This design was run with a modified .lib file in place of the original IHP SG13G2 PDK's. Gate delays, capacitances and power were changed (see the excerpt below), so these are not the results of the original IHP SG13G2. The PDK's .lef, .gds and wire RC files are unchanged.

`config.mk`:
```
export PLATFORM = ihp-sg13g2
export DESIGN_NAME = jstk2_spi_master
export DESIGN_NICKNAME = d
export VERILOG_FILES = /design/src/rtl/jstk2_spi_master.sv
export SDC_FILE = /design/constraint.sdc
export NUM_CORES = 1
export LEC_CHECK = 0
export ABC_AREA = 1
export ABC_CLOCK_PERIOD_IN_PS = 2600
export BUFFER_PORTS_ARGS = -buffer_cell sg13g2_buf_2
export CORE_AREA = 25 25 178 181
export DETAILED_ROUTE_END_ITERATION = 12
export DIE_AREA = 0 0 203 206
export HOLD_SLACK_MARGIN = 0.06
export LIB_FILES = /design/modified/sg13g2_stdcell_typ_1p20V_25C.lib
export PLACE_DENSITY_LB_ADDON = 0.08
export SLEW_MARGIN = 10
export SYNTH_ARGS = -nofsm -noshare
export SYNTH_HDL_FRONTEND = slang
export SYNTH_SLANG_ARGS = --single-unit
```
`constraint.sdc`:
```
create_clock -name clk -period 2.6 [get_ports clk]
set_clock_uncertainty 0.15 [all_clocks]
set_input_delay 0.13 -clock clk [delete_from_list [all_inputs] [get_ports clk]]
set_output_delay 0.13 -clock clk [all_outputs]
set_load 0.005 [all_outputs]
```
`src/rtl/jstk2_spi_master.sv`:
```
// SPI mode-0 master polling a PmodJSTK2: sends the LED colour command and
// decodes the returned X/Y position and button bytes.
module jstk2_spi_master #(
    parameter int unsigned CLK_DIV     = 12,
    parameter int unsigned SS_SETUP    = 180,
    parameter int unsigned BYTE_GAP    = 120,
    parameter int unsigned POLL_PERIOD = 120000
) (
    input  logic        clk,
    input  logic        rst,
    input  logic        enable,
    input  logic [23:0] rgb,
    input  logic        miso,
    output logic        ss,
    output logic        sclk,
    output logic        mosi,
    output logic [9:0]  xpos,
    output logic [9:0]  ypos,
    output logic [1:0]  button,
    output logic        data_valid
);

    localparam int unsigned MAX_A = (CLK_DIV > SS_SETUP) ? CLK_DIV : SS_SETUP;
    localparam int unsigned MAX_T = (MAX_A > BYTE_GAP) ? MAX_A : BYTE_GAP;
    localparam int unsigned CW    = $clog2(MAX_T + 1);
    localparam int unsigned PW    = $clog2(POLL_PERIOD);

    localparam logic [CW-1:0] DIV_LAST   = CW'(CLK_DIV - 1);
    localparam logic [CW-1:0] SETUP_LAST = CW'(SS_SETUP - 1);
    localparam logic [CW-1:0] GAP_LAST   = CW'(BYTE_GAP - 1);
    localparam logic [PW-1:0] POLL_LAST  = PW'(POLL_PERIOD - 1);

    typedef enum logic [2:0] {
        S_IDLE,
        S_SETUP,
        S_SHIFT,
        S_GAP,
        S_DONE
    } state_e;

    state_e        state_q, state_d;
    logic [PW-1:0] poll_q, poll_d;
    logic          pend_q, pend_d;
    logic [CW-1:0] cnt_q, cnt_d;
    logic [2:0]    bit_q, bit_d;
    logic [2:0]    byte_q, byte_d;
    logic [23:0]   rgb_q, rgb_d;
    logic [7:0]    sr_q, sr_d;
    logic [7:0]    b0_q, b0_d;
    logic [1:0]    b1_q, b1_d;
    logic [7:0]    b2_q, b2_d;
    logic [1:0]    b3_q, b3_d;
    logic          ss_q, ss_d;
    logic          sclk_q, sclk_d;
    logic          mosi_q, mosi_d;
    logic [9:0]    xpos_q, xpos_d;
    logic [9:0]    ypos_q, ypos_d;
    logic [1:0]    btn_q, btn_d;
    logic          dv_q, dv_d;

    logic          poll_wrap;
    logic          req;
    logic [2:0]    nbit;
    logic [7:0]    txb;
    logic [7:0]    txn;

    function automatic logic [7:0] tx_byte(input logic [2:0]  idx,
                                           input logic [23:0] c);
        logic [7:0] b;
        unique case (idx)
            3'd0:    b = 8'h84;
            3'd1:    b = c[23:16];
            3'd2:    b = c[15:8];
            3'd3:    b = c[7:0];
            default: b = 8'h00;
        endcase
        return b;
    endfunction

    assign poll_wrap = (poll_q == POLL_LAST);
    assign req       = poll_wrap && enable;
    assign nbit      = bit_q - 3'd1;
    assign txb       = tx_byte(byte_q, rgb_q);
    assign txn       = tx_byte(byte_q + 3'd1, rgb_q);

    always_ff @(posedge clk or posedge rst) begin
        if (rst) begin
            state_q <= S_IDLE;
            poll_q  <= '0;
            pend_q  <= 1'b0;
            cnt_q   <= '0;
            bit_q   <= 3'd7;
            byte_q  <= 3'd0;
            rgb_q   <= 24'h0;
            sr_q    <= 8'h0;
            b0_q    <= 8'h0;
            b1_q    <= 2'b0;
            b2_q    <= 8'h0;
            b3_q    <= 2'b0;
            ss_q    <= 1'b1;
            sclk_q  <= 1'b0;
            mosi_q  <= 1'b0;
            xpos_q  <= 10'd512;
            ypos_q  <= 10'd512;
            btn_q   <= 2'b0;
            dv_q    <= 1'b0;
        end else begin
            state_q <= state_d;
            poll_q  <= poll_d;
            pend_q  <= pend_d;
            cnt_q   <= cnt_d;
            bit_q   <= bit_d;
            byte_q  <= byte_d;
            rgb_q   <= rgb_d;
            sr_q    <= sr_d;
            b0_q    <= b0_d;
            b1_q    <= b1_d;
            b2_q    <= b2_d;
            b3_q    <= b3_d;
            ss_q    <= ss_d;
            sclk_q  <= sclk_d;
            mosi_q  <= mosi_d;
            xpos_q  <= xpos_d;
            ypos_q  <= ypos_d;
            btn_q   <= btn_d;
            dv_q    <= dv_d;
        end
    end

    always_comb begin
        state_d = state_q;
        poll_d  = poll_wrap ? '0 : poll_q + 1'b1;
        pend_d  = pend_q;
        cnt_d   = cnt_q;
        bit_d   = bit_q;
        byte_d  = byte_q;
        rgb_d   = rgb_q;
        sr_d    = sr_q;
        b0_d    = b0_q;
        b1_d    = b1_q;
        b2_d    = b2_q;
        b3_d    = b3_q;
        ss_d    = ss_q;
        sclk_d  = sclk_q;
        mosi_d  = mosi_q;
        xpos_d  = xpos_q;
        ypos_d  = ypos_q;
        btn_d   = btn_q;
        dv_d    = 1'b0;

        // A poll tick during a transfer is remembered and served from IDLE
        if (state_q != S_IDLE && req) begin
            pend_d = 1'b1;
        end

        unique case (state_q)
            S_IDLE: begin
                ss_d = 1'b1;
                if (req || pend_q) begin
                    state_d = S_SETUP;
                    ss_d    = 1'b0;
                    cnt_d   = '0;
                    byte_d  = 3'd0;
                    rgb_d   = rgb;
                    pend_d  = 1'b0;
                end
            end
            S_SETUP: begin
                if (cnt_q == SETUP_LAST) begin
                    state_d = S_SHIFT;
                    cnt_d   = '0;
                    bit_d   = 3'd7;
                    byte_d  = 3'd0;
                    mosi_d  = txb[7];
                end else begin
                    cnt_d = cnt_q + 1'b1;
                end
            end
            S_SHIFT: begin
                if (cnt_q == DIV_LAST) begin
                    cnt_d = '0;
                    if (!sclk_q) begin
                        sclk_d = 1'b1;
                        sr_d   = {sr_q[6:0], miso};
                    end else begin
                        sclk_d = 1'b0;
                        if (bit_q == 3'd0) begin
                            case (byte_q)
                                3'd0:    b0_d = sr_q;
                                3'd1:    b1_d = sr_q[1:0];
                                3'd2:    b2_d = sr_q;
                                3'd3:    b3_d = sr_q[1:0];
                                default: ;
                            endcase
                            if (byte_q == 3'd4) begin
                                state_d = S_DONE;
                                ss_d    = 1'b1;
                                xpos_d  = {b1_q, b0_q};
                                ypos_d  = {b3_q, b2_q};
                                btn_d   = sr_q[1:0];
                                dv_d    = 1'b1;
                            end else begin
                                state_d = S_GAP;
                            end
                        end else begin
                            bit_d  = nbit;
                            mosi_d = txb[nbit];
                        end
                    end
                end else begin
                    cnt_d = cnt_q + 1'b1;
                end
            end
            S_GAP: begin
                if (cnt_q == GAP_LAST) begin
                    state_d = S_SHIFT;
                    cnt_d   = '0;
                    bit_d   = 3'd7;
                    byte_d  = byte_q + 3'd1;
                    mosi_d  = txn[7];
                end else begin
                    cnt_d = cnt_q + 1'b1;
                end
            end
            S_DONE: begin
                state_d = S_IDLE;
            end
            default: begin
                state_d = S_IDLE;
                ss_d    = 1'b1;
                sclk_d  = 1'b0;
            end
        endcase
    end

    assign ss         = ss_q;
    assign sclk       = sclk_q;
    assign mosi       = mosi_q;
    assign xpos       = xpos_q;
    assign ypos       = ypos_q;
    assign button     = btn_q;
    assign data_valid = dv_q;

endmodule

```
`ihp-sg13g2_excerpts/config.mk`:
```
# Some lines of ihp-sg13g2/config.mk
# The design's config.mk overrides what is set with ?=.
export DONT_USE_CELLS += \
sg13g2_lgcp_1 \
sg13g2_sighold \
sg13g2_slgcp_1 \
sg13g2_dfrbp_2
export IO_PLACER_V ?= Metal2
export IO_PLACER_H ?= Metal3
export MIN_ROUTING_LAYER    ?= Metal2
export MAX_ROUTING_LAYER    ?= Metal5
```
`ihp-sg13g2_excerpts/tech.lef`:
```
# Some lines of ihp-sg13g2/lef/sg13g2_tech.lef
LAYER Metal1
  TYPE ROUTING ;
  DIRECTION HORIZONTAL ;
  PITCH 0.42 ;
  WIDTH 0.16 ;
END Metal1
LAYER Metal2
  TYPE ROUTING ;
  DIRECTION VERTICAL ;
  PITCH 0.48 ;
  WIDTH 0.20 ;
END Metal2
LAYER Metal3
  TYPE ROUTING ;
  DIRECTION HORIZONTAL ;
  PITCH 0.42 ;
  WIDTH 0.20 ;
END Metal3
LAYER Metal4
  TYPE ROUTING ;
  DIRECTION VERTICAL ;
  PITCH 0.48 ;
  WIDTH 0.20 ;
END Metal4
LAYER Metal5
  TYPE ROUTING ;
  DIRECTION HORIZONTAL ;
  PITCH 0.42 ;
  WIDTH 0.20 ;
END Metal5
# Some lines of ihp-sg13g2/lef/sg13g2_stdcell.lef
SITE CoreSite
  CLASS CORE ;
  SIZE 0.48 BY 3.78 ;
END CoreSite
```
`ihp-sg13g2_excerpts/setRC.tcl`:
```
# Some lines of ihp-sg13g2/setRC.tcl
# Resistance in kohm and capacitance in pF, per um of wire. Final timing uses extracted values instead.
set_layer_rc -layer Metal2 -resistance 2.53519E-03 -capacitance 1.69121E-04
set_layer_rc -layer Metal3 -resistance 1.54329E-03 -capacitance 1.82832E-04
set_layer_rc -layer Metal4 -resistance 6.31424E-04 -capacitance 1.66454E-04
set_layer_rc -layer Metal5 -resistance 6.84051E-04 -capacitance 8.57431E-05
set_wire_rc -signal -resistance 2.07259E-03 -capacitance 1.73072E-04
set_wire_rc -clock -resistance 2.48603E-03 -capacitance 1.44812E-04
```
`ihp-sg13g2_excerpts/modified/cells.lib`:
```
/* modified .lib (not the original values) */
/* An excerpt, not the whole library; the values are the modified ones that the flow read. It holds,
   for a selection of cell families, the type with the most instances after synthesis (run 1). Some
   cells of the worst setup path after synthesis (run 1) are included. Some of that path's arcs have
   their delay table, with only the index points near the path's slews and loads. Of an arc's
   conditions, only those that set its delay on the path are kept. The other tables are samples, cut
   to their first index points. Everything else is left out. */
/* /design/modified/sg13g2_stdcell_typ_1p20V_25C.lib (modified) */
library (sg13g2_stdcell_typ_1p20V_25C) {
  delay_model : table_lookup;
  capacitive_load_unit (1,pf);
  leakage_power_unit : "1pW";
  time_unit : "1ns";
  voltage_unit : "1V";
  input_threshold_pct_fall : 50;
  input_threshold_pct_rise : 50;
  nom_voltage : 1.2;
  output_threshold_pct_fall : 50;
  output_threshold_pct_rise : 50;
  slew_lower_threshold_pct_fall : 20;
  slew_lower_threshold_pct_rise : 20;
  slew_upper_threshold_pct_fall : 80;
  slew_upper_threshold_pct_rise : 80;
  power_lut_template (POWER_7x7ds1) {
    variable_1 : input_transition_time;
    variable_2 : total_output_net_capacitance;
  }
  lu_table_template (TIMING_DELAY_7x7ds1) {
    variable_1 : input_net_transition;
    variable_2 : total_output_net_capacitance;
  }
  power_lut_template (passive_POWER_7x1ds1) {
    variable_1 : input_transition_time;
  }
  cell (sg13g2_a21oi_1) {
    area : 9.072;
    cell_leakage_power : 137.372;
    pin (Y) {
      direction : "output";
      function : "!((A1*A2)+B1)";
      max_capacitance : 0.3;
      timing () {
        related_pin : "A1";
        timing_sense : negative_unate;
        timing_type : combinational;
        cell_rise (TIMING_DELAY_7x7ds1) {
          index_1 ("0.0186, 0.0966");
          index_2 ("0.001, 0.0234, 0.039");
          values ( \
            "0.0417501, 0.159046, 0.239175", \
            "0.0646565, 0.187934, 0.268441" \
          );
        }
      }
    }
    pin (A1) {
      direction : "input";
      capacitance : 0.00370712;
    }
    pin (A2) {
      direction : "input";
      capacitance : 0.00375087;
    }
    pin (B1) {
      direction : "input";
      capacitance : 0.0035403;
    }
  }
  cell (sg13g2_and2_1) {
    area : 9.072;
    cell_leakage_power : 159.628;
    pin (X) {
      direction : "output";
      function : "(A*B)";
      max_capacitance : 0.3;
      timing () {
        related_pin : "A";
        timing_sense : positive_unate;
        timing_type : combinational;
        cell_rise (TIMING_DELAY_7x7ds1) {
          index_1 ("0.0186, 0.0966");
          index_2 ("0.001, 0.0234, 0.039");
          values ( \
            "0.0769051, 0.156695, 0.207391", \
            "0.114245, 0.195164, 0.245772" \
          );
        }
      }
    }
    pin (A) {
      direction : "input";
      capacitance : 0.00203405;
    }
    pin (B) {
      direction : "input";
      capacitance : 0.0020289;
    }
  }
  cell (sg13g2_buf_4) {
    area : 14.5152;
    cell_leakage_power : 482.416;
    pin (X) {
      direction : "output";
      function : "A";
      max_capacitance : 1.2;
    }
    pin (A) {
      direction : "input";
      capacitance : 0.00385024;
    }
  }
  cell (sg13g2_buf_8) {
    area : 23.5872;
    pin (X) {
      direction : "output";
      function : "A";
      max_capacitance : 2.4;
      timing () {
        related_pin : "A";
        timing_sense : positive_unate;
        timing_type : combinational;
        cell_rise (TIMING_DELAY_7x7ds1) {
          index_1 ("0.0186, 0.0966, 0.174");
          index_2 ("0.001, 0.1872");
          values ( \
            "0.0541943, 0.12485", \
            "0.0908681, 0.162664", \
            "0.114728, 0.188428" \
          );
        }
      }
    }
    pin (A) {
      direction : "input";
      capacitance : 0.00890841;
    }
  }
  cell (sg13g2_dfrbpq_1) {
    area : 48.9888;
    cell_leakage_power : 668.776;
    pin (Q) {
      direction : "output";
      function : "IQ";
      max_capacitance : 0.3;
      timing () {
        related_pin : "CLK";
        timing_sense : non_unate;
        timing_type : rising_edge;
        cell_rise (TIMING_DELAY_7x7ds1) {
          index_1 ("0.0186, 0.0966");
          index_2 ("0.001, 0.0234");
          values ( \
            "0.153186, 0.217125", \
            "0.190005, 0.254508" \
          );
        }
      }
    }
    pin (CLK) {
      direction : "input";
      capacitance : 0.00243732;
      internal_power () {
        rise_power (passive_POWER_7x1ds1) {
          index_1 ("0.0186, 0.0966");
          values ( \
            "0.0106049, 0.0102341" \
          );
        }
      }
    }
    pin (D) {
      direction : "input";
      capacitance : 0.00124927;
    }
    pin (RESET_B) {
      direction : "input";
      capacitance : 0.00447626;
    }
    ff (IQ,IQN) {
      clear : "RESET_B'";
      clocked_on : "CLK";
      next_state : "D";
    }
  }
  cell (sg13g2_inv_1) {
    area : 5.4432;
    cell_leakage_power : 94.5048;
    pin (Y) {
      direction : "output";
      function : "!(A)";
      max_capacitance : 0.3;
      timing () {
        related_pin : "A";
        timing_sense : negative_unate;
        timing_type : combinational;
        cell_rise (TIMING_DELAY_7x7ds1) {
          index_1 ("0.0186, 0.0966");
          index_2 ("0.001, 0.0234, 0.039");
          values ( \
            "0.0205647, 0.0848969, 0.128137", \
            "0.0398334, 0.127379, 0.172342" \
          );
        }
      }
    }
    pin (A) {
      direction : "input";
      capacitance : 0.00246601;
    }
  }
  cell (sg13g2_mux2_1) {
    area : 18.144;
    cell_leakage_power : 268.51;
    pin (X) {
      direction : "output";
      function : "(!S*A0)+(S*A1)";
      max_capacitance : 0.3;
      timing () {
        related_pin : "S";
        timing_sense : negative_unate;
        timing_type : combinational;
        when : "(A0 * !A1)";
        cell_fall (TIMING_DELAY_7x7ds1) {
          index_1 ("0.0186, 0.0966");
          index_2 ("0.001, 0.0234");
          values ( \
            "0.108113, 0.159654", \
            "0.134154, 0.185638" \
          );
        }
      }
      internal_power () {
        related_pin : "S";
        rise_power (POWER_7x7ds1) {
          index_1 ("0.0186, 0.0966");
          index_2 ("0.001, 0.0234");
          values ( \
            "0.00571837, 0.00595814", \
            "0.00566082, 0.00588844" \
          );
        }
      }
    }
    pin (A0) {
      direction : "input";
      capacitance : 0.00342008;
    }
    pin (A1) {
      direction : "input";
      capacitance : 0.00354807;
    }
    pin (S) {
      direction : "input";
      capacitance : 0.00621188;
    }
  }
  cell (sg13g2_nand2_1) {
    area : 7.2576;
    cell_leakage_power : 116.181;
    pin (Y) {
      direction : "output";
      function : "!(A*B)";
      max_capacitance : 0.3;
    }
    pin (A) {
      direction : "input";
      capacitance : 0.00268391;
    }
    pin (B) {
      direction : "input";
      capacitance : 0.00276965;
    }
  }
  cell (sg13g2_nand2_2) {
    area : 10.8864;
    pin (Y) {
      direction : "output";
      function : "!(A*B)";
      max_capacitance : 0.6;
      timing () {
        related_pin : "A";
        timing_sense : negative_unate;
        timing_type : combinational;
        cell_fall (TIMING_DELAY_7x7ds1) {
          index_1 ("0.0186, 0.0966, 0.174, 0.3294");
          index_2 ("0.001, 0.0468");
          values ( \
            "0.039973, 0.185021", \
            "0.0700764, 0.244634", \
            "0.0870615, 0.296414", \
            "0.109923, 0.37788" \
          );
        }
      }
    }
    pin (A) {
      direction : "input";
      capacitance : 0.00520021;
    }
    pin (B) {
      direction : "input";
      capacitance : 0.00531321;
    }
  }
  cell (sg13g2_nand4_1) {
    area : 10.8864;
    pin (Y) {
      direction : "output";
      function : "!(A*B*C*D)";
      max_capacitance : 0.3;
      timing () {
        related_pin : "A";
        timing_sense : negative_unate;
        timing_type : combinational;
        cell_fall (TIMING_DELAY_7x7ds1) {
          index_1 ("0.0186, 0.0966");
          index_2 ("0.001, 0.0234, 0.039");
          values ( \
            "0.0822848, 0.340142, 0.51655", \
            "0.119929, 0.388081, 0.56515" \
          );
        }
      }
    }
    pin (A) {
      direction : "input";
      capacitance : 0.00267006;
    }
    pin (B) {
      direction : "input";
      capacitance : 0.00279962;
    }
    pin (C) {
      direction : "input";
      capacitance : 0.00281704;
    }
    pin (D) {
      direction : "input";
      capacitance : 0.00278939;
    }
  }
  cell (sg13g2_nor2_1) {
    area : 7.2576;
    cell_leakage_power : 140.141;
    pin (Y) {
      direction : "output";
      function : "!(A+B)";
      max_capacitance : 0.3;
      timing () {
        related_pin : "B";
        timing_sense : negative_unate;
        timing_type : combinational;
        cell_rise (TIMING_DELAY_7x7ds1) {
          index_1 ("0.0966, 0.174");
          index_2 ("0.001, 0.0234");
          values ( \
            "0.054236, 0.188965", \
            "0.065727, 0.219898" \
          );
        }
      }
    }
    pin (A) {
      direction : "input";
      capacitance : 0.00364882;
    }
    pin (B) {
      direction : "input";
      capacitance : 0.00350287;
    }
  }
  cell (sg13g2_nor4_2) {
    area : 21.7728;
    pin (Y) {
      direction : "output";
      function : "!(A+B+C+D)";
      max_capacitance : 0.6;
      timing () {
        related_pin : "D";
        timing_sense : negative_unate;
        timing_type : combinational;
        cell_rise (TIMING_DELAY_7x7ds1) {
          index_1 ("0.174, 0.3294, 0.6408");
          index_2 ("0.001, 0.0468, 0.078");
          values ( \
            "0.0971013, 0.365337, 0.537615", \
            "0.12035, 0.418863, 0.592164", \
            "0.154474, 0.51456, 0.700595" \
          );
        }
      }
    }
    pin (A) {
      direction : "input";
      capacitance : 0.00691066;
    }
    pin (B) {
      direction : "input";
      capacitance : 0.00686059;
    }
    pin (C) {
      direction : "input";
      capacitance : 0.00680647;
    }
    pin (D) {
      direction : "input";
      capacitance : 0.00664076;
    }
  }
  cell (sg13g2_o21ai_1) {
    area : 9.072;
    cell_leakage_power : 121.574;
    pin (Y) {
      direction : "output";
      function : "!((A1+A2)*B1)";
      max_capacitance : 0.3;
      timing () {
        related_pin : "A1";
        timing_sense : negative_unate;
        timing_type : combinational;
        cell_rise (TIMING_DELAY_7x7ds1) {
          index_1 ("0.0186, 0.0966");
          index_2 ("0.001, 0.0234");
          values ( \
            "0.0534732, 0.178902", \
            "0.0762786, 0.204826" \
          );
        }
      }
      internal_power () {
        related_pin : "B1";
        rise_power (POWER_7x7ds1) {
          index_1 ("0.0186, 0.0966");
          index_2 ("0.001, 0.0234");
          values ( \
            "0.00127734, 0.0016647", \
            "0.00116167, 0.00148667" \
          );
        }
      }
    }
    pin (A1) {
      direction : "input";
      capacitance : 0.00286582;
    }
    pin (A2) {
      direction : "input";
      capacitance : 0.00283951;
    }
    pin (B1) {
      direction : "input";
      capacitance : 0.00272819;
    }
  }
  cell (sg13g2_xnor2_1) {
    area : 14.5152;
    cell_leakage_power : 251.249;
    pin (Y) {
      direction : "output";
      function : "!(A^B)";
      max_capacitance : 0.3;
      timing () {
        related_pin : "A";
        timing_sense : non_unate;
        timing_type : combinational;
        cell_rise (TIMING_DELAY_7x7ds1) {
          index_1 ("0.0186, 0.0966, 0.174");
          index_2 ("0.001, 0.0234");
          values ( \
            "0.0522203, 0.178958", \
            "0.0786603, 0.20984", \
            "0.0950853, 0.236512" \
          );
        }
      }
    }
    pin (A) {
      direction : "input";
      capacitance : 0.00466609;
    }
    pin (B) {
      direction : "input";
      capacitance : 0.0042233;
    }
  }
}
```
# results with the modified .lib
# The excerpt's cells in the synthesized netlist (run 1)
# synth_cell_usage
cell_type	count	area_um2
dfrbpq_1	113	5535.7
inv_1	65	353.8
o21ai_1	58	526.2
nand2_1	55	399.2
nor2_1	45	326.6
mux2_1	41	743.9
a21oi_1	24	217.7
xnor2_1	11	159.7
nand2_2	9	98.0
buf_4	5	72.6
nor4_2	4	87.1
nand4_1	3	32.7
buf_8	1	23.6
and2_1	1	9.1
other types (15)	56	572.9
all cells	491	9158.6

# Worst setup path after synthesis (run 1), arc by arc
# Ideal clock, no wire load.
# synth_launch
path_kind	reg2reg
launch_clock_arrival_ns	0.0000
# synth_arcs
cell_type	arc	edge_in_out	in_slew_ns	fanout	load_cap_pF	arc_delay_ns	t_out_ns
dfrbpq_1	CLK -> Q	rise -> rise	0.0000	4	0.0165	0.1886	0.1886
nand2_2	A -> Y	rise -> fall	0.0752	4	0.0168	0.1193	0.3079
nor2_2	B -> Y	fall -> rise	0.1004	2	0.0065	0.0673	0.3753
nand4_1	A -> Y	rise -> fall	0.0550	4	0.0148	0.2618	0.6371
nor4_2	D -> Y	fall -> rise	0.2836	2	0.0089	0.1633	0.8004
nand2_2	A -> Y	rise -> fall	0.1554	3	0.0116	0.1296	0.9300
nor2_1	B -> Y	fall -> rise	0.1057	2	0.0065	0.0894	1.0194
buf_4	A -> X	rise -> rise	0.0802	10	0.0655	0.1524	1.1718
buf_8	A -> X	rise -> rise	0.0790	10	0.0577	0.1044	1.2761
mux2_1	S -> X	rise -> fall	0.0427	1	0.0013	0.1168	1.3929
# synth_path_end
arrival_time_ns	1.3929
t_required_ns	2.3333
setup_slack_ns	0.9404

# results with the modified .lib
==> results of run 1 <==
report_power, final:
group | switching, W | total (W) | internal (W)
registers | 0.0000000750 | 0.00225 | 0.00225
clock network | 0.000679 | 0.00195 | 0.00127
logic | 0.0000300 | 0.0000550 | 0.0000249
total | 0.000709 | 0.00425 | 0.00354
metal layers:
layer / track usage, % / vias to the layer above / part of all wire (%)
Metal5: 0 / - / 0
Metal4: 0 / 0 / 1.1
Metal3: 8.95 / 40 / 46
Metal2: 12.7 / 1659 / 53
Metal1: - / 2054 / -
worst max-delay path: stages, from the launching register on:
cell and delay (ns):
dfrbpq_1 0.20, nand2_2 0.14, nor4_2 0.17, nand2_2 0.19
nor2b_2 0.17, a21oi_1 0.13, nand2b_1 0.48, buf_2 0.25
nor2_1 0.08, a21oi_1 0.04
cells in the final DEF (no fill, tap or decap), types with 16 or more instances in the layout:
cell	synthesis	layout
dfrbpq_1	113	113
inv_1	65	80
o21ai_1	58	58
buf_2	2	56
nand2_1	55	55
nor2_1	45	45
mux2_1	41	41
buf_8	1	33
buf_1	2	30
dlygate4sd3_1	0	27
a21oi_1	24	24
buf_16	0	16
worst max-delay path by stage:
stage | slack [ns] | from | end | cells past startpoint
after floorplan | 0.41 | rst | b0_q[0] | 1
after global placement | 0.52 | poll_q[0] | rgb_q[3] | 8
after detailed placement | 0.44 | poll_q[0] | rgb_q[6] | 9
after CTS | 0.43 | poll_q[0] | rgb_q[6] | 9
after global routing | 0.20 | poll_q[0] | rgb_q[6] | 9
final | 0.47 | poll_q[0] | rgb_q[6] | 9
flip-flops by register name (all words and copies together) (netlist names):
name        flops
b0_q            8
b1_q            2
b2_q            8
b3_q            2
bit_q           3
button          2
byte_q          3
cnt_q           8
data_valid      1
mosi            1
pend_q          1
poll_q         17
rgb_q          24
sclk            1
sr_q            8
ss              1
state_q         3
xpos           10
ypos           10
per-stage QoR:
stage / total power (W) / util (%) / instances / setup WS [ns]
floorplan: 0.00229 / - / 491 / 0.410
global placement: 0.00230 / 42.4 / 567 / 0.524
detailed placement: 0.00230 / 42.4 / 567 / 0.443
CTS: 0.00428 / 51.2 / 658 / 0.429
global route: 0.00439 / 51.2 / 658 / 0.197
finish: 0.00425 / 51.2 / 658 / 0.469
cells by family after synthesis:
| kind of cell | after synthesis |
|---|---|
| buffers and inverters | 77 |
| multiplexers | 41 |
| AO/OA/AOI/OAI | 98 |
| AND/OR/NAND/NOR | 149 |
| XOR/XNOR | 13 |
| flip-flops | 113 |
area by class of cell:
| cell class | count | area [sq um] | area share [%] |
|---|---|---|---|
| clock inverters | 15 | 81.6 | 0.693 |
| flip-flops and latches | 113 | 5540 | 47.0 |
| multi-input cells | 301 | 3130 | 26.5 |
| clock buffers | 49 | 1500 | 12.8 |
| repair buffers | 113 | 1170 | 9.90 |
| inverters | 67 | 368 | 3.13 |
==> results by group, run 1 <==
Placement
  • IO Port Bufs: 53
  • Placed Instance Area: 9760 sq um
  • Gpl congestion: 0.494
  • Post-DP HPWL: 11700 um

Logic synthesis
  • Simple-gate share of the synthesized area: 13.8%
  • Register area share after synthesis: 60.4%
  • Net count after synthesis: 519
  • Top-count cell post-synth: dfrbpq_1
  • Syn_area_per_cell: 18.7 sq um
  • Ys Warns: 1
  • Largest family of logic cells by synthesized area: simple AND/OR/NAND/NOR gates
  • Area fraction in compound gates after synthesis: 10.1%
  • Commonest cells post-synth: 113 x dfrbpq_1, 65 x inv_1, 58 x o21ai_1, 55 x nand2_1, 45 x nor2_1
  • Mapped Cells: 491
  • Xor and xnor area share after synthesis: 2.06%
  • Most used DFF post-synth: dfrbpq_1
  • Synth top area cells: dfrbpq_1 60%, mux2_1 8.1%, o21ai_1 5.7%
  • Top cell type's share of synthesized area: 60.4%
  • Cell variety after synth: 29
  • Mux share of post-synthesis cell area: 8.12%
  • Synthesized flop and latch total: 113
  • Cell taking the most area after synthesis: dfrbpq_1
  • Post-Syn Area: 9160 sq um

Global route
  • Initial antenna violation count: 0
  • Largest net degree at the start of global routing: 17
  • Gr usage total: 5.31%
  • First-pass GRT wire length: 25900 um
  • GRT overflow: 0
  • Vias in the first global route: 4179

Floorplan
  • IO Pins: 54
  • Num rows: 40
  • Initial core utilization: 39.8%
  • Die X: 203 um
  • Die Area: 41800 sq um
  • Die H: 206 um
  • Tap Cells: 0
  • Placeable core area: 23000 sq um

Pwr
  • Pwr dens: 361 nW/um^2
  • Worst VDD drop: 17.3 mV
  • P_leak: 982 nW

CTS
  • Hold Buf Count CTS: 27
  • CTS tree: done
  • Number of post-CTS setup repair buffers: 0
  • Clk slew on worst S/H paths: 0.02 ns
  • Clk buf depth: 3
  • Total CTS buffers: 49
  • Clock Sinks: 113
  • Clock Latency Late Sink: 0.36 ns
  • Clk Tree Root Cell: buf_8
  • CTS-repair resized insts: 0
  • Max H-tree Level: 5

STA
  • Hold slack: 0.102 ns
  • Final Setup Violations: 0
  • Setup tns final: 0 ns
  • RSZ-0062 raised after global routing: no
  • Final hold vios: 0
  • Max-slew headroom: 72.9%
  • Worst-Margin Slew: 0.681 ns
  • Fin crit share: 82.0%
  • Pins over their fanout limit: 1
  • Tmin final: 2.13 ns
  • Max Clk Rate: 469 MHz
  • Final Slew Violations: 0

Worst setup path
  • R2R depth: 9
  • Startpoint types: register
  • Worst Setup End Kind: register
  • Worst R2R End: rgb_q[6]
  • Setup slack, reg-to-reg: 0.47 ns
  • Maximum net fanout on the critical path: 8
  • WP data required: 2.68 ns
  • Crit path arrival time: 2.21 ns
  • R2R Path Start: poll_q[0]
  • Crit path kind: register to register

Finish
  • # fillers: 1275
  • ANT cells: 0
  • Syn-to-layout area delta: 28.6%
  • Share of cells above drive strength 1: 18.8%
  • Nets: 673
  • Design area: 11800 sq um

Drt
  • Metal2 WL: 8300 um
  • 1st-iter DRT viols: 126
  • Via/cell ratio: 5.70
  • Metal3 routed WL: 7270 um
  • DR pass1 iterations: 4
  • Final WL: 15700 um
  • ANT nets after route: 0
  • WL Metal4: 179 um
  • Total number of vias: 3753
  • Routed wire per std cell: 23.9 um
  • Residual DRC: 0

Run status
  • Status: finished, violations left
  • Failing checks: fanout limit

Worst hold path
  • HP Class: register to register
  • Hold path depth: 1
  • Hold Path End: xpos[9]
  • Hold path start: b1_q[1]

Flow run
  • Max Cap Viol: 0
No activity file was read; power rests on OpenSTA's default activity.
==> inputs of run 2 (changes only) <==
--- a/config.mk
+++ b/config.mk
@@ -6,7 +6,7 @@
 export NUM_CORES = 1
 export LEC_CHECK = 0
 export ABC_AREA = 1
-export ABC_CLOCK_PERIOD_IN_PS = 2600
+export ABC_CLOCK_PERIOD_IN_PS = 2200
 export BUFFER_PORTS_ARGS = -buffer_cell sg13g2_buf_2
 export CORE_AREA = 25 25 178 181
 export DETAILED_ROUTE_END_ITERATION = 12
==> constraint.sdc (replaced) <==
create_clock -name clk -period 2.2 [get_ports clk]
set_clock_uncertainty 0.15 [all_clocks]
set_input_delay 0.11 -clock clk [delete_from_list [all_inputs] [get_ports clk]]
set_output_delay 0.11 -clock clk [all_outputs]
set_load 0.005 [all_outputs]
# results with the modified .lib
==> run 2 against run 1 <==
Compared with the run above:
- sequential share of layout area down 0.18 points
- register-to-register slack worse by 0.18 ns
- worst setup slack worse by 0.18 ns
- worst hold slack better by 0.0045 ns
- global-route usage about the same
- sequential cell count unchanged
- the run still ends with fanout limit unresolved
- clock power up 18%
- die area unchanged
- sequential power up 18%
==> results by group, run 2 (synthesis results as in run 1) <==
Run status
  • Status: finished, violations left
  • Failing checks: fanout limit

Worst setup path
  • Worst Setup End Kind: register
  • Maximum net fanout on the critical path: 8 (unchanged)
  • Crit path cell chain: nand2_2 -> nor2_2 -> nand4_1 -> nor4_2 -> nand2_2 -> nor2_1 -> buf_2 -> mux2_1
  • Worst Setup SP: cnt_q[0]
  • WP data required: 2.29 ns (-0.39 ns)
  • Crit path arrival time: 2.00 ns (-0.21 ns)
  • Max incr delay on CP: 0.26 ns (-0.22 ns)
  • R2R depth: 8 (-1)
  • Critical path's slowest cell: nand4_1
  • R2R Path Start: cnt_q[0]
  • Setup slack, reg-to-reg: 0.29 ns (-0.18 ns)
  • WP buf/inv: 1 (unchanged)
  • Startpoint types: register
  • Worst R2R End: ypos[4]
  • Most used cell, CP: nand2_2
  • Crit path kind: register to register
  • CP top delay family: simple AND/OR/NAND/NOR gates

Floorplan
  • Num rows: 40 (unchanged)
  • Initial core utilization: 39.8% (unchanged)
  • IO Pins: 54 (unchanged)
  • Die H: 206 um (unchanged)
  • Placeable core area: 23000 sq um (unchanged)
  • Tap Cells: 0 (unchanged)
  • Die X: 203 um (unchanged)
  • Die Area: 41800 sq um (unchanged)

Drt
  • ANT nets after route: 0 (unchanged)
  • Routed wire per std cell: 24.0 um (+0.42%)
  • WL Metal4: 115 um (-36%)
  • Final WL: 15900 um (+1.2%)
  • Via/cell ratio: 5.70 (-0.12%)
  • Residual DRC: 0 (unchanged)
  • Total number of vias: 3777 (+0.64%)
  • Metal2 WL: 8470 um (+2.0%)
  • 1st-iter DRT viols: 106 (-16%)
  • Metal3 routed WL: 7350 um (+1.2%)
  • DR pass1 iterations: 4 (unchanged)

STA
  • Max-slew headroom: 85.7% (+13 points)
  • Fin crit share: 86.7% (+4.7 points)
  • Pins over their fanout limit: 1 (unchanged)
  • Tmin final: 1.91 ns (-0.225 ns)
  • Final Setup Violations: 0 (unchanged)
  • Worst-Margin Slew: 0.358 ns (-0.322 ns)
  • Setup tns final: 0 ns (unchanged)
  • RSZ-0062 raised after global routing: no
  • Max Clk Rate: 525 MHz (+12%)
  • Final Slew Violations: 0 (unchanged)
  • Final hold vios: 0 (unchanged)

Finish
  • Biggest register: rgb_q
  • Share of cells above drive strength 1: 19.0% (+0.16 points)
  • Multi-input logic area: 3130 sq um (unchanged)
  • Most frequent cells in the layout: 113 x dfrbpq_1, 80 x inv_1, 58 x o21ai_1, 57 x buf_2, 55 x nand2_1
  • Regs by FF count: rgb_q (24), poll_q (17)
  • Register area: 5540 sq um (unchanged)
  • Most common cell after layout, fill and taps aside: dfrbpq_1
  • Nets: 678 (+0.74%)
  • Syn-to-layout area delta: 29.1%
  • Max FFs per register: 24 (unchanged)
  • # fillers: 1266 (-0.71%)
  • Non-filler cells, final: 663 (+0.76%)
  • ANT cells: 0 (unchanged)

Worst hold path
  • HP Class: register to register
  • Hold path depth: 1 (unchanged)
  • Hold Path End: ypos[9]
  • Hold path start: b3_q[1]

Pwr
  • Pwr dens: 425 nW/um^2 (+18%)
  • Switching share of power: 16.8% (+0.13 points)
  • Clock share of power: 45.9% (about the same)
  • Int Power: 0.00419 W (+18%)
  • Combinational power share: 1.3% (about the same)
  • Reg power frac: 52.8% (about the same)
  • P_leak: 982 nW (about the same)
  • Worst VDD drop: 18.8 mV (+8.7%)
  • Net Switching: 0.000846 W (+19%)

CTS
  • Clk slew on worst S/H paths: 0.02 ns (about the same)
  • CTS tree: done
  • Total CTS buffers: 49 (unchanged)
  • Max H-tree Level: 5 (unchanged)
  • Clock Latency Late Sink: 0.36 ns (about the same)
  • Number of post-CTS setup repair buffers: 0 (unchanged)
  • Clock Sinks: 113 (unchanged)
  • Clk Tree Root Cell: buf_8
  • Clk buf depth: 3 (unchanged)

Placement
  • IO Port Bufs: 53 (unchanged)
  • Placed Cells incl. Taps: 572 (+0.88%)
  • Post-DP HPWL: 11700 um (+0.68%)
  • Gpl congestion: 0.495 (+0.14%)

Global route
  • Largest net degree at the start of global routing: 17 (unchanged)
  • Metal4 usage: 0% (unchanged)
  • Vias in the first global route: 4125 (-1.3%)
  • Routing usage on Metal2: 12.9% (+0.20 points)
  • GRT Metal3 Usage: 8.95% (unchanged)
  • GRT overflow: 0 (unchanged)
  • Gr usage total: 5.35% (+0.044 points)
  • Top Usage Layer GRT: Metal2
  • First-pass GRT wire length: 25800 um (-0.36%)
  • Initial antenna violation count: 0 (unchanged)

Flow run
  • Max Cap Viol: 0 (unchanged)
==> run 2: changes by cell type in the layout (fill, tap and decap cells not counted) <==
| cell | before | now |
|---|---|---|
| buf_1 | 30 | 33 |
| buf_2 | 56 | 57 |
| buf_4 | 0 | 1 |
==> run 2: cell type report <==
class	count	share of cell area, %
clock inverters	15	0.690
multi-input cells	301	26.4
inverters	67	3.11
flip-flops and latches	113	46.8
repair buffers	118	10.2
clock buffers	49	12.7
==> run 2: worst max path at each step <==
| stage | cells past startpoint | endpoint |
|---|---|---|
| 2_1_floorplan | 1 | b0_q[0] |
| 3_3_place_gp | 8 | ypos[1] |
| 3_5_place_dp | 8 | ypos[1] |
| 4_1_cts | 8 | ypos[4] |
| 5_1_grt | 10 | rgb_q[6] |
| 6_report | 8 | ypos[4] |
==> run 2: metal layers <==
layer / share of wire [%] / vias to the layer above
Metal1: - / 2073
Metal2: 53 / 1676
Metal3: 46 / 28
Metal4: 0.72 / 0
Metal5: 0 / -
==> run 2: repair_timing <==
action / in CTS / in global routing
hold buffers: 27 / 0
resized for setup: 0 / 0
hold endpoints to repair: 29 / 0
==> run 2: per-stage QoR <==
step           hold slack (ns)  power (W)  utilization [%]  cell area, sq um  setup WS, ns
2_1_floorplan           0.0681    0.00270                -              9160        0.0300
3_3_place_gp             0.100    0.00272             42.6              9800         0.311
3_5_place_dp             0.102    0.00272             42.6              9800         0.247
4_1_cts                  0.103    0.00507             51.4             11800         0.251
5_1_grt                  0.105    0.00520             51.4             11800        0.0595
6_report                 0.106    0.00503             51.4             11800         0.294
==> run 2: power by group through the flow <==
stage / combinational (W) / sequential (W) / clock (W)
final: 0.0000650 / 0.00266 / 0.00231
after global routing: 0.0000722 / 0.00266 / 0.00247
after floorplan: 0.0000176 / 0.00268 / 0
after detailed placement: 0.0000452 / 0.00268 / 0
after CTS: 0.0000665 / 0.00266 / 0.00235
after global placement: 0.0000445 / 0.00268 / 0
==> inputs of run 3 (changes only) <==
--- a/config.mk
+++ b/config.mk
@@ -8,9 +8,9 @@
 export ABC_AREA = 1
 export ABC_CLOCK_PERIOD_IN_PS = 2200
 export BUFFER_PORTS_ARGS = -buffer_cell sg13g2_buf_2
-export CORE_AREA = 25 25 178 181
+export CORE_AREA = 25 25 188 191
 export DETAILED_ROUTE_END_ITERATION = 12
-export DIE_AREA = 0 0 203 206
+export DIE_AREA = 0 0 213 216
 export HOLD_SLACK_MARGIN = 0.06
 export LIB_FILES = /design/modified/sg13g2_stdcell_typ_1p20V_25C.lib
 export PLACE_DENSITY_LB_ADDON = 0.08
# results with the modified .lib
==> run 3 against run 2 <==
Compared with the run above:
- largest power group unchanged
- register-to-register slack about the same
- global-route usage is 0.39 points lower
- critical endpoint is now rgb_q[1]
- critical path depth unchanged
- sequential power hardly changed
- critical path type unchanged
- via count is 1.6% higher
- first-iteration DRC count is 9.4% higher
- sequential share of layout area fell by 0.050 points
- maximum frequency down 0.69%
- non-clock buffer count grew 1
- power shrank 0.11%
- the run still ends with fanout limit unresolved
==> results by group, run 3 (synthesis results as in run 1) <==
Pwr
  • Combinational power share: 1.3% (about the same)
  • Int Power: 0.00419 W (about the same)
  • Clock share of power: 45.8% (about the same)
  • Worst VDD drop: 5.56 mV (-70%)
  • Pwr dens: 425 nW/um^2 (-0.22%)
  • P_leak: 1230 nW (+25%)
  • Reg power frac: 52.9% (about the same)
  • Net Switching: 0.000840 W (-0.73%)
  • Switching share of power: 16.7% (-0.10 points)

CTS
  • Clock Latency Late Sink: 0.36 ns (about the same)
  • Clk slew on worst S/H paths: 0.02 ns (about the same)
  • Max H-tree Level: 5 (unchanged)
  • Number of post-CTS setup repair buffers: 0 (unchanged)
  • Clk Tree Root Cell: buf_8
  • CTS tree: done
  • Clock Sinks: 113 (unchanged)
  • Clk buf depth: 3 (unchanged)
  • Total CTS buffers: 49 (unchanged)

Global route
  • Metal4 usage: 0% (unchanged)
  • First-pass GRT wire length: 26400 um (+2.3%)
  • Gr usage total: 4.96% (-0.39 points)
  • GRT overflow: 0 (unchanged)
  • Vias in the first global route: 4207 (+2.0%)
  • Top Usage Layer GRT: Metal2
  • Initial antenna violation count: 0 (unchanged)
  • GRT Metal3 Usage: 8.41% (-0.54 points)
  • Largest net degree at the start of global routing: 17 (unchanged)
  • Routing usage on Metal2: 11.7% (-1.2 points)

STA
  • RSZ-0062 raised after global routing: no
  • Worst-Margin Slew: 0.356 ns (-0.00212 ns)
  • Setup ws final: 0.280 ns (-0.0133 ns)
  • Max-slew headroom: 85.8% (about the same)
  • Final Slew Violations: 0 (unchanged)
  • Hold slack: 0.102 ns (-0.00407 ns)
  • Setup tns final: 0 ns (unchanged)
  • Final hold vios: 0 (unchanged)
  • Max Clk Rate: 521 MHz (-0.69%)
  • Tmin final: 1.92 ns (+0.0133 ns)
  • Pins over their fanout limit: 1 (unchanged)
  • Fin crit share: 87.3% (+0.60 points)
  • Final Setup Violations: 0 (unchanged)

Worst setup path
  • Critical path's slowest cell: nand2b_1
  • Max incr delay on CP: 0.31 ns (+0.05 ns)
  • Crit path cell chain: nand2_2 -> nor4_2 -> nand2_2 -> nor2b_2 -> a21oi_1 -> nand2b_1 -> buf_2 -> mux2_1
  • Startpoint types: register
  • Most used cell, CP: nand2_2
  • Setup slack, reg-to-reg: 0.28 ns (about the same)
  • Crit path arrival time: 2.01 ns (about the same)
  • Crit path kind: register to register
  • WP buf/inv: 1 (unchanged)
  • Worst Setup SP: poll_q[0]
  • WP data required: 2.29 ns (about the same)
  • Maximum net fanout on the critical path: 7 (-1)
  • CP top delay family: simple AND/OR/NAND/NOR gates
  • Worst Setup End Kind: register
  • R2R Path Start: poll_q[0]

Finish
  • Biggest register: rgb_q
  • Nets: 679 (+0.15%)
  • Most frequent cells in the layout: 113 x dfrbpq_1, 80 x inv_1, 60 x buf_2, 58 x o21ai_1, 55 x nand2_1
  • Non-filler cells, final: 664 (+0.15%)
  • Final Util: 44.9% (-6.5 points)
  • Regs by FF count: rgb_q (24), poll_q (17)
  • ANT cells: 0 (unchanged)
  • Share of cells above drive strength 1: 19.4% (+0.42 points)
  • Most common cell after layout, fill and taps aside: dfrbpq_1
  • Max FFs per register: 24 (unchanged)
  • Syn-to-layout area delta: 29.3%

Drt
  • 1st-iter DRT viols: 116 (+9.4%)
  • Residual DRC: 0 (unchanged)
  • Total number of vias: 3837 (+1.6%)
  • DR pass1 iterations: 4 (unchanged)
  • Via/cell ratio: 5.78 (+1.4%)
  • ANT nets after route: 0 (unchanged)
  • Routed wire per std cell: 24.5 um (+2.1%)
  • Final WL: 16300 um (+2.3%)

Floorplan
  • Die H: 216 um (+4.9%)
  • IO Pins: 54 (unchanged)
  • Placeable core area: 26400 sq um (+15%)
  • Die X: 213 um (+4.9%)
  • Tap Cells: 0 (unchanged)
  • Die Area: 46000 sq um (+10%)
  • Initial core utilization: 34.7% (-5.1 points)
  • Num rows: 43 (+7.5%)

Run status
  • Failing checks: fanout limit
  • Status: finished, violations left

Placement
  • Post-place setup slack: 0.236 ns (-0.0105 ns)
  • Post-DP HPWL: 12200 um (+3.7%)
  • Gpl congestion: 0.498 (+0.61%)
  • Placed Cells incl. Taps: 573 (+0.17%)
  • IO Port Bufs: 53 (unchanged)

Worst hold path
  • HP Class: register to register
  • Hold path start: b3_q[1]

Flow run
  • Max Cap Viol: 0 (unchanged)
## run 3: cell count changes in the layout (fill, tap and decap cells not counted), sizes merged
cell and delta:
buf +1
## run 3: power groups by stage
stage          Sequential [W]  Clock [W]  Combinational, W
6_report              0.00266    0.00230         0.0000656
3_5_place_dp          0.00268          0         0.0000461
4_1_cts               0.00266    0.00235         0.0000677
2_1_floorplan         0.00268          0         0.0000176
3_3_place_gp          0.00268          0         0.0000458
5_1_grt               0.00266    0.00246         0.0000730
## run 3: worst reg2reg max path: cells and delay by family (launching register included)
family	cells	stage delay, ns
flip-flops	1	0.20
multiplexers	1	0.12
AND/OR/NAND/NOR	5	1.01
AO/OA/AOI/OAI	1	0.13
buffers and inverters	1	0.20
## run 3: area by class of cell
class                      instances  area [sq um]
timing repair buffer             119          1220
clock buffer                      49          1500
inverter                          67           368
sequential                       113          5540
clock inverter                    15          81.6
multi-input combinational        301          3130
fill                            1569         14500
## run 3: worst paths after layout
path / endpoint / depth (start not counted)
setup / recovery: rgb_q[1] / 8
hold / removal: ypos[9] / 1
setup reg to reg: rgb_q[1] / 8
hold reg to reg: ypos[9] / 1
max in group asynchronous: ypos[7] / 6
min in group asynchronous: rgb_q[17] / 4
## run 3: timing repair
action / in CTS / in global routing
gates resized for setup: 0 / 0
hold endpoints to repair: 31 / 0
hold buffers: 27 / 0
## run 3: per-stage QoR
stage                     cell area, sq um  total power (W)
after detailed placement              9810          0.00272
after floorplan                       9160          0.00270
final                                11800          0.00503
after global placement                9810          0.00272
after CTS                            11800          0.00508
after global routing                 11800          0.00519
## run 3: per-layer routing
metal	share of wire, %	wire length (um)
Metal5	0	0
Metal4	1.1	179
Metal3	46	7530
Metal2	53	8580
